File: src/rtl/fetch_stage_pkg.sv
// Shared fetch constants, IF/ID payload type and small helpers.
package fetch_stage_pkg;

  localparam logic [31:0] NOP_INSTR = 32'h0000_0013;
  localparam logic [31:0] PC_STEP   = 32'h0000_0004;

  typedef struct packed {
    logic [31:0] pc;
    logic [31:0] pc_plus4;
    logic [31:0] instr;
    logic        valid;
  } if_id_t;

  localparam if_id_t IF_ID_RESET = '{pc: 32'h0, pc_plus4: PC_STEP, instr: NOP_INSTR, valid: 1'b0};

  function automatic logic [31:0] sat_inc(input logic [31:0] v);
    return (v == 32'hFFFF_FFFF) ? v : v + 32'd1;
  endfunction

endpackage

File: src/rtl/if_id_reg.sv
// IF/ID pipeline register: flush inserts a bubble (PC fields held), stall holds everything.
module if_id_reg
  import fetch_stage_pkg::*;
(
  input  logic        clk,
  input  logic        rst,
  input  logic        stall,
  input  logic        flush,
  input  logic [31:0] pc_in,
  input  logic [31:0] instr_in,
  output logic [31:0] pc,
  output logic [31:0] pc_plus4,
  output logic [31:0] instr,
  output logic        valid
);

  if_id_t q;

  // stall and flush are level controls sampled on every edge; flush wins over stall.
  always_ff @(posedge clk or posedge rst) begin
    if (rst) begin
      q <= IF_ID_RESET;
    end else if (flush) begin
      q.instr <= NOP_INSTR;
      q.valid <= 1'b0;
    end else if (!stall) begin
      q <= '{pc: pc_in, pc_plus4: pc_in + PC_STEP, instr: instr_in, valid: 1'b1};
    end
  end

  assign pc       = q.pc;
  assign pc_plus4 = q.pc_plus4;
  assign instr    = q.instr;
  assign valid    = q.valid;

endmodule

File: src/rtl/fetch_stage.sv
// Instruction fetch stage: PC register, next-PC selection and IF/ID register.
// Optional performance counters are enabled by defining FETCH_PERF_CNT_EN.
module fetch_stage
  import fetch_stage_pkg::*;
#(
  parameter logic [31:0] RESET_PC = 32'h0000_0000
) (
  input  logic        clk,
  input  logic        rst,
  output logic [31:0] pc_out,
  input  logic [31:0] instr_if,
  input  logic        stall,
  input  logic        flush,
  input  logic        redirect_valid,
  input  logic [31:0] redirect_pc,
  output logic [31:0] if_id_pc,
  output logic [31:0] if_id_pc_plus4,
  output logic [31:0] if_id_instr,
  output logic        if_id_valid,
  output logic        misalign_err
`ifdef FETCH_PERF_CNT_EN
  ,
  output logic [31:0] stall_cnt,
  output logic [31:0] flush_cnt
`endif
);

  logic [31:0] pc_q;
  logic [31:0] pc_next;
  logic        redirect_misaligned;

  assign redirect_misaligned = redirect_valid && (redirect_pc[1:0] != 2'b00);

  // A redirect beats stall; misaligned targets are truncated to a word boundary.
  always_comb begin
    pc_next = pc_q + PC_STEP;
    if (redirect_valid) begin
      pc_next = {redirect_pc[31:2], 2'b00};
    end else if (stall) begin
      pc_next = pc_q;
    end
  end

  always_ff @(posedge clk or posedge rst) begin
    if (rst) begin
      pc_q         <= RESET_PC;
      misalign_err <= 1'b0;
    end else begin
      pc_q         <= pc_next;
      misalign_err <= redirect_misaligned;
    end
  end

  assign pc_out = pc_q;

  if_id_reg u_if_id_reg (
    .clk      (clk),
    .rst      (rst),
    .stall    (stall),
    .flush    (flush),
    .pc_in    (pc_q),
    .instr_in (instr_if),
    .pc       (if_id_pc),
    .pc_plus4 (if_id_pc_plus4),
    .instr    (if_id_instr),
    .valid    (if_id_valid)
  );

`ifdef FETCH_PERF_CNT_EN
  always_ff @(posedge clk or posedge rst) begin
    if (rst) begin
      stall_cnt <= '0;
      flush_cnt <= '0;
    end else begin
      if (stall && !flush) stall_cnt <= sat_inc(stall_cnt);
      if (flush)           flush_cnt <= sat_inc(flush_cnt);
    end
  end
`else
  // No performance counters in this build.
`endif

endmodule

File: config.mk
export PLATFORM = ihp-sg13g2
export DESIGN_NAME = fetch_stage
export DESIGN_NICKNAME = d
export VERILOG_FILES = /design/src/rtl/fetch_stage_pkg.sv /design/src/rtl/if_id_reg.sv /design/src/rtl/fetch_stage.sv
export SDC_FILE = /design/constraint.sdc
export NUM_CORES = 1
export LEC_CHECK = 0
export ABC_AREA = 1
export ABC_CLOCK_PERIOD_IN_PS = 2800
export CORE_MARGIN = 20
export CORE_UTILIZATION = 30
export DETAILED_ROUTE_END_ITERATION = 6
export DONT_BUFFER_PORTS = 1
export GPL_TIMING_DRIVEN = 1
export HOLD_SLACK_MARGIN = 0.03
export PLACE_DENSITY_LB_ADDON = 0.05
export SYNTH_ARGS = -nofsm -noshare
export SYNTH_HDL_FRONTEND = slang
export SYNTH_SLANG_ARGS = --single-unit
File: constraint.sdc
create_clock -name clk -period 2.8 [get_ports clk]
set_input_delay 0.56 -clock clk [delete_from_list [all_inputs] [get_ports clk]]
set_output_delay 0.56 -clock clk [all_outputs]
set_load 0.02 [all_outputs]
======== Word-level counts from Yosys, hierarchy flattened ========
Cells that the tools add are included.
operators by class
  equal/unequal tests ..................... 2
  add/sub/neg operators ................... 1
  bitwise gates (word level) .............. 2
  reductions and logical operators ........ 3
  mux-type cells .......................... 4
operators by type and width
  cell                                                                     count
  33-bit two-way mux                                                       2
  32-bit two-way mux                                                       2
  32-bit by 3-bit adder with 32-bit output, second input constant          1
  2-bit by 1-bit inequality test with 1-bit output, second input constant  2
  1-bit NOT                                                                2
  2-bit AND reduction                                                      1
  2-bit nonzero test                                                       1
  1-bit logical AND                                                        1
storage, ports and cells
  input port bits ......................... 69
  register bits after elaboration ......... 130
  output and inout bits ................... 130

======== Longest topological paths before layout ========
Gate-level depths: netlist of run 1.
  depth after elaboration ................. 3
  gate-level depth with buffers ........... 14
  gate-level depth less buffers ........... 14

======== Modules after synthesis ========
From an unflattened synthesis of run 1, not the netlist that was laid out.
unflattened totals
  cells, all modules ...................... 652
  area, all modules ....................... 10627.7 um^2
modules (own cells, without submodules)
  module       instances  area each (um^2)  cells each
  if_id_reg    1          7533.4            448
  fetch_stage  1          3094.3            204

======== Worst setup path before layout of run 1 ========
No wires, ideal clock.
  path type ............................... flip-flop to flip-flop
  start ................................... register pc_q[2] (netlist: pc_out[2])
  end ..................................... register pc_q[30] (netlist: pc_out[30])
  setup time .............................. 0.119 ns
  arrival time ............................ 2.325 ns
  cell stages (with the launch flop) ...... 15
  path buffers ............................ 0
  slack ................................... 0.356 ns
  cell sequence ........................... dfrbpq_1 > nand2_2 > nor3_2 > nand4_1 > nor3_2 > nand4_1 > nor3_2 > nand4_1 > nor3_2 > nand4_1 > nor3_2 > nand3_1 > nand2_2 > nand3_1 > nand2_1
on the way
  cells in the longest elaborated chain, start to end .. 3
RTL lines
  element                                   line               text
  from (decl)                               fetch_stage.sv:28  logic [31:0] pc_q;
  from (signal assigned)                    fetch_stage.sv:49  pc_q <= pc_next;
  32-bit by 3-bit adder with 32-bit output  fetch_stage.sv:36  pc_next = pc_q + PC_STEP;
  32-bit two-way mux                        fetch_stage.sv:39  end else if (stall) begin
  32-bit two-way mux                        fetch_stage.sv:37  if (redirect_valid) begin
Every way passes these cells. The select of a mux whose other input is x is not followed.
A chain may end at the register's enable or synchronous reset.

======== Final worst setup path of run 1 ========
  start ................................... register pc_q[4] (netlist: pc_out[4])
  end ..................................... register pc_q[30] (netlist: pc_out[30])
The elaborated chain is that of the path after synthesis.

==> impl_results.md, run 1 <==
- DR pass1 iterations: 4
- Vias in the first global route: 4369
- Die width: 219 um
- Chip height: 219 um
- H-tree Lvls: 5
- ANT cells: 0
- Crit path DAT: 2.73 ns
- Routed WL per cell: between 30 and 40 um
- Via count: roughly 3900
- P per Cell Area: 480 mW/mm^2
- Simple-gate portion of the synthesized area: 0.120
- Setup TNS: 0 ns
- Initial DRC Count: approximately 120
- Gr ovfl total: 0
- Total track usage: 0.0665
- Clock latency on the worst-skew pair: between 0.3 and 0.4 ns
- Mux cell area share after synthesis: 0.0170
- Core Util, Final: 0.368
- Initial Utilization: 0.309
- Root Buffer: buf_8
- Num CTS Buffers: 49
- Post-synthesis compound-gate area fraction: 0.141
- Routed vias/inst: between 6 and 7
- Required time of the critical path: 3.04 ns
- Worst path bufs/invs: 3
- CP endpoint kind: flop
- Unrepaired setup endpoints after global routing: false
- Min Tclk post-route: 2.48 ns
- Largest family of logic cells by synthesized area: compound AO/OA/AOI/OAI gates
- Skew final: about 0.0042 ns
- # rows: 46
- #FFs+latches synth: 124
- Post-Syn Area: 0.00959 sq mm
- FF+latch area: 0.00608 sq mm
- Relative slew slack: 0.847
- GP Congestion: 0.552
- Slew @ Worst Pin: 0.383 ns
- Worst Hold Class: in2reg
- CP delay by family, top: simple AND/OR/NAND/NOR gates
- FF-to-FF Start: pc_out[4]
- Max-cap violations: 0
- Initial antenna violation count: 0
- Status: finished, violations left
- Nets: between 600 and 700
- Crit path from: pc_out[4]
- Worst path max stage delay: between 0.2 and 0.25 ns
- Critical-path top delay cell: dfrbpq_2
- Violated checks: fanout limit
- Worst-path maximum fanout: 6
- Pins over their slew limit: 0
- Final setup fails: 0
- Area grow syn2layout: 19.1%
- Clk buf depth: 3
- Fin crit share: 0.887
- Core Box Area: between 0.03 and 0.04 sq mm
- Startpoint Class: flop
- Final wirelength: 23.9 mm
- Hold Fails Final Rpt: 0
- Slack of the critical path: roughly 0.32 ns
- CTS tree: built
- Max Clock Freq: 403 MHz
- DIE AREA: 0.0479 sq mm
- Largest net degree at the start of global routing: 34
- Max-fanout violation count: 1
- Post-synthesis sequential area ratio: 0.633
- Leakage: 1290 nW
- WHS: 0.251 ns
- TAP cells: 0
- Hold Path Origin: flush
- Distinct cells, synth: 21
- Worst-path cell chain: inv_2 -> nor3_2 -> nand4_1 -> nor3_2 -> nand4_1 -> nor3_2 -> nand4_1 -> buf_2 -> nor3_2 -> nand4_1 -> buf_2 -> nor3_2 -> nand3_1 -> nand2_2 -> nand3_1 -> nand2_1
- CP most frequent cell: nor3_2
- Place WS: -0.0694 ns
- Share of cells above drive strength 1: 0.110
- Fill count: a little under 2000
- Num ports: around 200
- Multi-input logic area: 0.00292 sq mm
- PortBufs: 0
- Clock-pin transition on the worst setup and hold timing paths: about 0.020 ns
- Critical path class: reg2reg
- First-pass GRT wire length: 34.8 mm
- Clock sinks: 124
- Avg Cell Area, Syn: 18.0 sq um
- Cells after Synth: 532
- DRC viols: 0
- HPWL after DPL: 18.5 mm
- Post-synthesis xor/xnor area fraction: 0.0272
- Final ANT Viol Nets: 0
- VDD IR max: between 0.005 and 0.006 V
- YS warnings: 1
path summary, 6_finish.rpt:
| path | endpoint | slack, ns | cells past startpoint |
|---|---|---|---|
| max in group asynchronous | u_if_id_reg.pc_plus4[20] | 1.71 | 4 |
| worst min-delay path | u_if_id_reg.valid | 0.25 | 1 |
| worst max register to register | pc_out[30] | 0.32 | 16 |
| worst max-delay path | pc_out[30] | 0.32 | 16 |
| min in group asynchronous | u_if_id_reg.instr[9] | 0.41 | 1 |
| worst min register to register | u_if_id_reg.instr[2] | 0.36 | 2 |
power by group:
group	total (mW)	switching, mW	internal, mW
clock network	2.37	0.671	1.69
registers	2.87	0.242	2.63
logic	0.255	0.160	0.0952
repair_timing:
item | 4_1_cts | 5_1_grt
hold endpoints to repair | 0 | 0
resized for setup | 0 | 2
setup buffers | 2 | 11
hold buffers | 0 | 0
setup endpoints to repair | 6 | 14
pin swaps | 1 | 5
kinds of logic (layout without fill, tap and decap cells):
kind of cell    after synthesis  after routing
compound gates              143            143
other cells                   1              6
mux                           9              9
xor+xnor                     18             18
buf+inv                      96            184
simple gates                141            141
flops                       124            124
per-layer routing:
layer | track usage | vias to the layer above | routed length (um) | share of wire
Metal5 | 0 | - | 0 | 0
Metal2 | 0.149 | 1866 | 12100 | 0.51
Metal4 | 0 | 0 | 27 | 0.0011
Metal1 | - | 2038 | - | -
Metal3 | 0.119 | 11 | 11800 | 0.49
sequential cells by signal, indices dropped and copies added, names as in the netlist:
signal / count
misalign_err: 1
pc_out: 30
u_if_id_reg.instr: 32
u_if_id_reg.pc: 30
u_if_id_reg.pc_plus4: 30
u_if_id_reg.valid: 1
Yosys cell counts:
library cell  instances  area [sq um]
nor2_1               52           377
nand2b_1             11          99.8
nand2_1              49           356
nand4_1               5          54.4
inv_1                59           321
and2_1                4          36.3
a21oi_1              50           454
o21ai_1              64           581
xnor2_1              18           261
nand2_2               2          21.8
dfrbpq_1            124          6070
nand3_1              10          90.7
inv_2                 1          7.26
nor2_2                1          10.9
a22oi_1              29           315
buf_2                 1          9.07
buf_1                35           254
nor3_2                5          81.6
mux2_1                9           163
nor2b_1               2          18.1
tielo                 1          7.26
metrics by stage:
| step | area (sq um) | instances | power [mW] |
|---|---|---|---|
| CTS | 11300 | 614 | 5.54 |
| finish | 11400 | 625 | 5.49 |
| floorplan | 9630 | 537 | 3.02 |
| detailed placement | 9800 | 559 | 3.15 |
| global route | 11400 | 625 | 5.69 |
| global placement | 9800 | 559 | 3.15 |
final cells by class:
cell class / instances / area share
clock inverter: 4 / 0.00191
sequential: 124 / 0.532
inverter: 60 / 0.0289
tie: 6 / 0.00381
multi-input combinational: 311 / 0.256
clock buffer: 49 / 0.132
timing repair buffer: 71 / 0.0464
layout by cell type, fill, tap and decap left out, types with 16 or more instances in the layout:
master    count
nand2_1      49
xnor2_1      18
nor2_1       52
dfrbpq_1    122
inv_1        62
a22oi_1      29
buf_8        33
o21ai_1      64
buf_1        63
buf_16       16
a21oi_1      50
Note: power is estimated with default switching activity, not from simulation.
==> run 2, diff against run 1 <==
Settings changed: ABC_CLOCK_PERIOD_IN_PS 2800 to 2200, REMOVE_ABC_BUFFERS set to 1.
Clock period 2.8 ns to 2.2 ns, I/O delays scaled along.
==> impl_results.md, run 2 (synthesis results as in run 1) <==
- Status: finished, violations left
- Violated checks: fanout limit
- Slew @ Worst Pin: 0.564 ns
- Core Util, Final: 0.373
- Nets: around 710
- DP Cell Count: 581
- Startpoint Class: flop
- Routed WL per cell: 37.5 um
- Initial antenna violation count: 0
- DR pass1 iterations: 4
- DIE AREA: 0.0479 sq mm
- Clock latency on the worst-skew pair: 0.37 ns
- Fin crit share: 0.965
- Worst hold endpoint: u_if_id_reg.valid
- Slack of the critical path: 0.0772 ns
- Max reg flops: 32
- Most common cell after layout, fill and taps aside: dfrbpq_1
- Placed Area: about 0.010 sq mm
- Unrepaired setup endpoints after global routing: true
- Max-cap violations: 0
- Hold-fix buffers at CTS: 0
- FF-to-FF Start: pc_out[3]
- First-pass GRT wire length: 34.9 mm
- Worst-path maximum fanout: 6
- Post-route cell area: ~0.012 sq mm
- VDD IR max: 0.00529 V
- Clock sinks: 124
- Largest register by flop count: u_if_id_reg.instr
- Initial DRC Count: approximately 160
- Worst Hold Class: in2reg
- Pins over their slew limit: 0
- Total track usage: 0.0675
- Crit path DAT: 2.38 ns
- Chip height: around 220 um
- Die width: 219 um
- Hold path cells: 1
- CTS tree: built
- Core Box Area: 0.0310 sq mm
- Max Clock Freq: 471 MHz
- Required time of the critical path: between 2 and 2.5 ns
- Largest net degree at the start of global routing: 34
- Clk buf depth: 3
- Area grow syn2layout: 20.8%
- Initial Utilization: 0.309
- Relative slew slack: 0.775
- Place WS: -0.0421 ns
- Metal2 WL: 11.9 mm
- CP endpoint kind: flop
- Final setup fails: 0
- Metal3 wire len: 12.1 mm
- Clock-pin transition on the worst setup and hold timing paths: around 0.020 ns
- H-tree Lvls: 5
- Gr ovfl total: 0
- P per Cell Area: 604 mW/mm^2
- # rows: 46
- Root Buffer: buf_8
- TAP cells: 0
- Reg2reg path depth: 17
- Final wirelength: 24.1 mm
- Final ANT Viol Nets: 0
- Final Non-Filler Cells: approximately 640
- R2r setup slk: slightly below 0.08 ns
- Max-fanout violation count: 1
- Num ports: 199
- Leakage: roughly 1300 nW
- DRC viols: 0
- Vias in the first global route: about 4300
- Commonest cells after routing, fill and taps aside: dfrbpq_1, buf_1, o21ai_1
- Critical R2R Capture: pc_out[29]
- Hold Path Origin: flush
- PortBufs: 0
- WL Metal4: 45 um
- ANT cells: 0
- GP Congestion: between 0.5 and 0.6
- Routed vias/inst: 6.14
- Design Power: 7.00 mW
- Hold Fails Final Rpt: 0
- Via count: slightly below 4000
- Critical path class: reg2reg
- HPWL after DPL: 18.8 mm
- Min Tclk post-route: between 2 and 2.5 ns
- Skew final: between 0.009 and 0.01 ns
- Share of cells above drive strength 1: 0.115
- Num CTS Buffers: 49
## run 2: changes by cell type in the layout (fill, tap and decap cells not counted), sizes merged
cell / change
buf: +17
## run 2: layer usage
metal / vias up / global-route usage / share of wire
Metal4: 0 / 0 / 0.0019
Metal5: - / 0 / 0
Metal1: 2073 / - / -
Metal2: 1853 / 0.151 / 0.49
Metal3: 14 / 0.122 / 0.50
## run 2: power breakdown
group | switching (mW) | internal [mW]
logic | 0.215 | 0.129
clock network | 0.860 | 2.16
registers | 0.297 | 3.34
total | 1.37 | 5.63
## run 2: through the flow
stage | setup TNS (ns) | hold WS [ns]
finish | 0 | 0.123
global route | -1.15 | 0.0846
CTS | 0 | 0.117
detailed placement | -0.136 | 0.318
global placement | -0.00956 | 0.316
floorplan | -197.25 | 0.323
## run 2: cell type report
| type | instances | area, sq um |
|---|---|---|
| Clock buffer | 49 | 1500 |
| Fill cell | 1957 | 19500 |
| Inverter | 60 | 328 |
| Clock inverter | 4 | 21.8 |
| Sequential cell | 124 | 6080 |
| Multi-Input combinational cell | 311 | 2920 |
| Tie cell | 6 | 43.5 |
| Timing Repair Buffer | 88 | 688 |
## run 2: critical path: stages (launching register included)
cell and delay (ns):
dfrbpq_2 0.18, nand2_2 0.07, nor3_2 0.11, nand4_1 0.18, nor3_2 0.13, nand4_1 0.11, buf_2 0.11, nor3_2 0.08
nand4_1 0.16, nor3_2 0.12, nand4_1 0.13, buf_2 0.13, nor3_2 0.09, buf_8 0.10, nand3_1 0.10, buf_1 0.11
nand3_1 0.04, nand2_1 0.04
## run 2: worst max-delay path by stage
stage	start	endpoint	slack, ns	cells past startpoint
2_1_floorplan	flush	u_if_id_reg.pc[12]	-1.44	2
3_3_place_gp	pc_out[3]	pc_out[30]	-0.01	15
3_5_place_dp	pc_out[3]	u_if_id_reg.pc_plus4[30]	-0.04	15
4_1_cts	pc_out[3]	u_if_id_reg.pc_plus4[30]	0.01	17
5_1_grt	pc_out[3]	u_if_id_reg.pc_plus4[30]	-0.14	17
6_report	pc_out[3]	pc_out[29]	0.08	17
## run 2: timing repair
| item | 4_1_cts | 5_1_grt |
|---|---|---|
| endpoints found under the setup margin | 10 | 10 |
| setup buffers | 2 | 6 |
| pin swaps | 1 | 7 |
| resized for setup | 0 | 4 |
